File: src/rtl/reversible_divider8.sv
// Sequential restoring divider built on a ripple chain of reversible (Peres-gate)
// full adders. It produces one quotient bit per clock and returns quotient and remainder with a done pulse.

module peres_gate (
  input  logic a_i,
  input  logic b_i,
  input  logic c_i,
  output logic p_o,
  output logic q_o,
  output logic r_o
);
  assign p_o = a_i;
  assign q_o = a_i ^ b_i;
  assign r_o = (a_i & b_i) ^ c_i;
endmodule

// Two cascaded Peres gates form a full adder. ctrl_i = 0 selects add mode.
module reversible_full_adder (
  input  logic       a_i,
  input  logic       b_i,
  input  logic       cin_i,
  input  logic       ctrl_i,
  output logic       sum_o,
  output logic       cout_o,
  output logic [1:0] garbage_o
);
  logic g0_p, g0_q, g0_r;
  logic g1_p;

  peres_gate u_g0 (
    .a_i (a_i),
    .b_i (b_i),
    .c_i (ctrl_i),
    .p_o (g0_p),
    .q_o (g0_q),
    .r_o (g0_r)
  );

  peres_gate u_g1 (
    .a_i (g0_q),
    .b_i (cin_i),
    .c_i (g0_r),
    .p_o (g1_p),
    .q_o (sum_o),
    .r_o (cout_o)
  );

  assign garbage_o = {g1_p, g0_p};
endmodule

module reversible_divider8 #(
  parameter int WIDTH = 8
) (
  input  logic             clk,
  input  logic             rst,
  input  logic             start,
  input  logic [WIDTH-1:0] dividend,
  input  logic [WIDTH-1:0] divisor,
  output logic             busy,
  output logic             done,
  output logic [WIDTH-1:0] quotient,
  output logic [WIDTH-1:0] remainder,
  output logic             div_by_zero
);
  localparam int CW = (WIDTH > 1) ? $clog2(WIDTH) : 1;
  localparam logic [CW-1:0] LAST_ITER = CW'(WIDTH - 1);

  typedef enum logic [1:0] {
    S_IDLE,
    S_RUN,
    S_DONE
  } state_e;

  state_e           state_q, state_d;
  logic [WIDTH:0]   p_q, p_d;
  logic [WIDTH-1:0] q_q, q_d;
  logic [WIDTH-1:0] d_q, d_d;
  logic [CW-1:0]    cnt_q, cnt_d;
  logic [WIDTH-1:0] quot_q, quot_d;
  logic [WIDTH-1:0] rem_q, rem_d;
  logic             dbz_q, dbz_d;

  // Iteration datapath. The top bit of P is always 0 between iterations,
  // because the kept partial remainder is smaller than the divisor.
  logic [WIDTH:0]       p_sh;
  logic [WIDTH-1:0]     q_sh;
  logic [WIDTH:0]       d_inv;
  logic [WIDTH:0]       trial;
  logic [WIDTH+1:0]     carry;
  logic [2*WIDTH+1:0]   garbage;
  logic                 no_borrow;
  logic [WIDTH:0]       p_next;
  logic [WIDTH-1:0]     q_next;
  logic                 unused_garbage;

  assign p_sh     = {p_q[WIDTH-1:0], q_q[WIDTH-1]};
  assign q_sh     = q_q << 1;
  assign d_inv    = ~{1'b0, d_q};
  assign carry[0] = 1'b1;

  for (genvar i = 0; i <= WIDTH; i++) begin : g_sub
    reversible_full_adder u_rfa (
      .a_i       (p_sh[i]),
      .b_i       (d_inv[i]),
      .cin_i     (carry[i]),
      .ctrl_i    (1'b0),
      .sum_o     (trial[i]),
      .cout_o    (carry[i+1]),
      .garbage_o (garbage[2*i+1:2*i])
    );
  end

  assign no_borrow      = carry[WIDTH+1];
  assign p_next         = no_borrow ? trial : p_sh;
  assign q_next         = {q_sh[WIDTH-1:1], no_borrow};
  assign unused_garbage = ^{garbage, p_q[WIDTH]};

  // NOTE: every _d signal gets a default hold value first, so no path through the case infers a latch.
  always_comb begin
    state_d = state_q;
    p_d     = p_q;
    q_d     = q_q;
    d_d     = d_q;
    cnt_d   = cnt_q;
    quot_d  = quot_q;
    rem_d   = rem_q;
    dbz_d   = dbz_q;

    unique case (state_q)
      S_IDLE, S_DONE: begin
        if (start) begin
          d_d   = divisor;
          q_d   = dividend;
          p_d   = '0;
          cnt_d = '0;
          if (divisor == '0) begin
            state_d = S_DONE;
            quot_d  = '1;
            rem_d   = dividend;
            dbz_d   = 1'b1;
          end else begin
            state_d = S_RUN;
          end
        end else if (state_q == S_DONE) begin
          state_d = S_IDLE;
        end
      end
      S_RUN: begin
        p_d   = p_next;
        q_d   = q_next;
        cnt_d = cnt_q + CW'(1);
        if (cnt_q == LAST_ITER) begin
          state_d = S_DONE;
          quot_d  = q_next;
          rem_d   = p_next[WIDTH-1:0];
          dbz_d   = 1'b0;
        end
      end
      default: state_d = S_IDLE;
    endcase
  end

  // NOTE: sequential state uses non-blocking assignments only, so all registers update together at the edge.
  always_ff @(posedge clk) begin
    if (rst) begin
      state_q <= S_IDLE;
      p_q     <= '0;
      q_q     <= '0;
      d_q     <= '0;
      cnt_q   <= '0;
      quot_q  <= '0;
      rem_q   <= '0;
      dbz_q   <= 1'b0;
    end else begin
      state_q <= state_d;
      p_q     <= p_d;
      q_q     <= q_d;
      d_q     <= d_d;
      cnt_q   <= cnt_d;
      quot_q  <= quot_d;
      rem_q   <= rem_d;
      dbz_q   <= dbz_d;
    end
  end

  // Status is masked by rst so it cannot assert during the reset cycle itself.
  assign busy        = (state_q != S_IDLE) && !rst;
  assign done        = (state_q == S_DONE) && !rst;
  assign quotient    = quot_q;
  assign remainder   = rem_q;
  assign div_by_zero = dbz_q;

endmodule

File: config.mk
export PLATFORM = asap7
export DESIGN_NAME = reversible_divider8
export DESIGN_NICKNAME = d
export VERILOG_FILES = /design/src/rtl/reversible_divider8.sv
export SDC_FILE = /design/constraint.sdc
export NUM_CORES = 1
export LEC_CHECK = 0
export ABC_CLOCK_PERIOD_IN_PS = 1040
export BUFFER_PORTS_ARGS = -buffer_cell BUFx3_ASAP7_75t_R
export CAP_MARGIN = 20
export CORE_ASPECT_RATIO = 0.8
export CORE_UTILIZATION = 40
export CORNER = BC
export DETAILED_ROUTE_END_ITERATION = 10
export SLEW_MARGIN = 5
export SYNTH_ARGS = -nofsm -noshare
export SYNTH_HDL_FRONTEND = slang
export SYNTH_SLANG_ARGS = --single-unit
File: constraint.sdc
# times in ps, capacitances in fF
create_clock -name clk -period 1040 [get_ports clk]
set_clock_uncertainty 15 [all_clocks]
set_input_delay 104 -clock clk [delete_from_list [all_inputs] [get_ports clk]]
set_output_delay 104 -clock clk [all_outputs]
set_load 0.5 [all_outputs]
==> implementation parameters <==
Parameter                              Value

Critical path
  Startpoint types ... register
  RR Endpoint ... remainder[6]$_SDFFE_PP0P_
  Path depth of the worst reg2reg path ... 18
  Kind of critical path ... reg -> reg
  Kind of end point of the critical path ... register
  Reg-to-reg startpoint ... q_q[7]$_SDFFE_PP0P_
  Arrival time at the worst endpoint ... 423 ps
  Flop2flop setup slack ... 634 ps
  Worst setup path startpoint ... q_q[7]$_SDFFE_PP0P_
  Required @ worst endpoint ... 1057 ps
  Top fanout value on the critical path ... 9
  Termination of the worst setup path ... remainder[6]$_SDFFE_PP0P_

Yosys
  Post-synth top flop ... DFFHQNx1_ASAP7_75t_R
  Post-synth ARST share ... 0%
  Area of the mapped netlist ... 34.39 um^2
  Number of synthesized register bits ... 46
  Unique cell type count in the Yosys netlist ... 28
  Gate count after technology mapping ... 281
  Syn. warnings ... 1
  Number of nets in the synthesized netlist ... 306
  Part of the Yosys area used for sequential elements ... 39.00%
  Synthesized area per cell ... 0.1224 um^2

STA
  Setup violation total in the final timing report ... 0
  RSZ-0062 raised after global routing ... no
  Final sum of negative setup slack ... 0 ps
  Max transition margin ... 36.29%
  Hold Fails Final Rpt ... 0
  F_max ... 2464 MHz
  Post-layout min period ... 405.9 ps
  Slew @ Worst Pin ... 203.9 ps
  Count of pins over their slew limit ... 0
  Final cycle utilization of the critical path ... 39.03%

Hold path
  Worst hold path class ... reg -> reg
  Critical hold path startpoint ... div_by_zero$_SDFFE_PP0P_

Clocking
  Longest Clk Path Bufs ... 2
  Number of gates given a new drive strength after cts ... 0
  Num CTS Buffers ... 5
  Number of setup buffers added after CTS ... 0
  H-tree levels ... 2
  Clock-pin transition on the worst setup and hold timing paths ... 31 ps
  TritonCTS clock tree ... done
  CTS Sinks ... 46
  Number of buffers inserted by hold repair at cts ... 0
  Clock latency at the later pin of the worst-skew pair ... 41 ps
  Buffer cell driving the clock tree root ... BUFx2_ASAP7_75t_R

Global route
  GRT Resource Usage Total ... 6.252%
  Via count of the first global-routing pass ... 2315
  Largest net degree at the start of global routing ... 36
  First-pass GRT wire length ... 1.050 mm
  Total global routing overflow ... 0

Place
  Dpl hpwl ... 448.2 um
  Number of port buffers ... 37
  Gp weighted congestion ... 0.5364

Final layout
  Flip-flop and latch area ... 13.41 um^2
  Footprint of the multi-input gates ... 16.62 um^2
  Top library cells by usage in the layout, fill and taps aside ... INVx1_ASAP7_75t_R, DFFHQNx1_ASAP7_75t_R, BUFx3_ASAP7_75t_R
  Share of post-route cells with drive strength above 1 ... 31.49%
  Final core utilization ... 45.81%
  Post-layout nets ... 332
  Final-layout fill cell count ... 447
  Signed area change from the synthesized netlist to the final layout ... 11.28%
  Ant. Diodes ... 0
  Most common cell after layout, fill and taps aside ... INVx1_ASAP7_75t_R

Power and ir drop
  Maximum ir drop on the vdd rail ... 1137 uV
  Power density over the cells ... 3784 nW/um^2
  Static leakage ... 23.23 nW

Run status
  Run status ... finished clean

Route
  First drt pass iteration count ... 4
  Post-route antenna net violation count ... 0
  Sum of M3 wire segment lengths after detailed routing ... 273 um
  Vias/cell ... 6.592
  Number of violations reported at the end of detailed-routing iteration 0 ... 55
  Total number of vias ... 2426
  M2 Routed Length ... 280 um
  Total routed wirelength ... 634 um
  Uppermost layer routed ... M5
  Detail-routed net length per standard cell ... 1.723 um
  DRC violations left ... 0
  Routed wl M4 ... 57 um

Floorplan
  Placeable Area ... 83.54 um^2
  Die width ... 12.37 um
  Number of I/O pins ... 38
  Floorplan row count ... 30
  Die area ... 127.3 um^2
  Starting Density ... 41.17%
  Overall die height ... 10.29 um

Run
  Max-cap violation count ... 0
[metrics by stage]
stage                     area, um^2  setup slack, ps  hold WS [ps]  std cells   power, W
after detailed placement       37.69            632.3         25.87        360  0.0001162
after global routing           38.27            616.8         30.56        368  0.0001492
after floorplan                34.39            655.7         24.27        281  0.0001098
final                          38.27            634.1         27.46        368  0.0001448
after CTS                      38.27            632.8         27.82        368  0.0001456
after global placement         37.69            637.3         25.77        360  0.0001162
[cell families after synthesis]
group | after synthesis | share of synthesized area, %
AOI/OAI and AO/OA | 75 | 24.71
xor gates and xnor gates | 1 | 0.4663
adders and majority gates | 8 | 4.324
buffers and inverters | 79 | 12.67
DFF | 46 | 39.00
and+or+nand+nor | 72 | 18.82
[layer usage]
layer	track usage, %	vias up
M1	-	973
M2	15.70	1286
M3	10.77	140
M4	2.316	27
M5	2.045	0
M6	0	0
M7	0	-
[synthesized netlist by cell type (2+ instances only)]
cell                   n  area [um^2]
INVx1_ASAP7_75t_R     61        2.668
DFFHQNx1_ASAP7_75t_R  46        13.41
NAND2x1_ASAP7_75t_R   22        1.925
OA21x2_ASAP7_75t_R    19        1.939
AND3x1_ASAP7_75t_R    18        1.575
AO21x1_ASAP7_75t_R    18        1.575
OA211x2_ASAP7_75t_R   18        2.100
BUFx2_ASAP7_75t_R     12       0.8748
NOR2x1_ASAP7_75t_R    10       0.8748
AND4x1_ASAP7_75t_R     7       0.7144
AO221x1_ASAP7_75t_R    7        1.021
FAx1_ASAP7_75t_R       6        1.225
OA22x2_ASAP7_75t_R     6       0.8748
OR3x1_ASAP7_75t_R      6       0.5249
AND2x2_ASAP7_75t_R     4       0.3499
BUFx3_ASAP7_75t_R      3       0.2624
OR4x1_ASAP7_75t_R      3       0.3062
AO32x1_ASAP7_75t_R     2       0.2333
AOI21x1_ASAP7_75t_R    2       0.2333
BUFx6f_ASAP7_75t_R     2       0.2916
MAJx2_ASAP7_75t_R      2       0.2624
[flip-flops by register name, summed over array words and instances (netlist names)]
| name | count |
|---|---|
| div_by_zero | 1 |
| cnt_q | 3 |
| quotient | 8 |
| p_q | 8 |
| state_q | 2 |
| d_q | 8 |
| remainder | 8 |
| q_q | 8 |
[how the worst min path moves through the flow]
stage	cells after the start	slack, ps	endpoint
5_1_grt	1	31	div_by_zero$_SDFFE_PP0P_
4_1_cts	1	28	div_by_zero$_SDFFE_PP0P_
3_5_place_dp	1	26	div_by_zero$_SDFFE_PP0P_
3_3_place_gp	1	26	div_by_zero$_SDFFE_PP0P_
2_1_floorplan	1	24	div_by_zero$_SDFFE_PP0P_
6_report	1	27	div_by_zero$_SDFFE_PP0P_
[power breakdown]
part	total [W]	internal [W]	switching [W]
clock	0.0000313	0.00000955	0.0000218
combinational	0.0000371	0.0000185	0.0000187
sequential	0.0000764	0.0000726	0.00000376
total	0.000145	0.000101	0.0000442
[area by class of cell]
type	instances	share of cell area [%]
well taps	60	4.571
repair buffers	37	8.457
inverters	61	6.971
clock buffers	7	1.333
clock inverters	1	0.1905
multi-input cells	156	43.43
flip-flops and latches	46	35.05
[critical path, stage by stage (launching register included)]
cell	delay, ps
DFFHQNx1_ASAP7_75t_R	38
INVx1_ASAP7_75t_R	14
NOR2x1_ASAP7_75t_R	19
FAx1_ASAP7_75t_R	21
INVx1_ASAP7_75t_R	14
FAx1_ASAP7_75t_R	19
INVx1_ASAP7_75t_R	14
FAx1_ASAP7_75t_R	19
INVx1_ASAP7_75t_R	14
FAx1_ASAP7_75t_R	19
INVx1_ASAP7_75t_R	14
FAx1_ASAP7_75t_R	19
INVx1_ASAP7_75t_R	14
FAx1_ASAP7_75t_R	31
INVx1_ASAP7_75t_R	12
MAJx2_ASAP7_75t_R	29
NAND2x1_ASAP7_75t_R	29
AO21x1_ASAP7_75t_R	20
OA211x2_ASAP7_75t_R	20
Note: power is estimated with default switching activity, not from simulation.
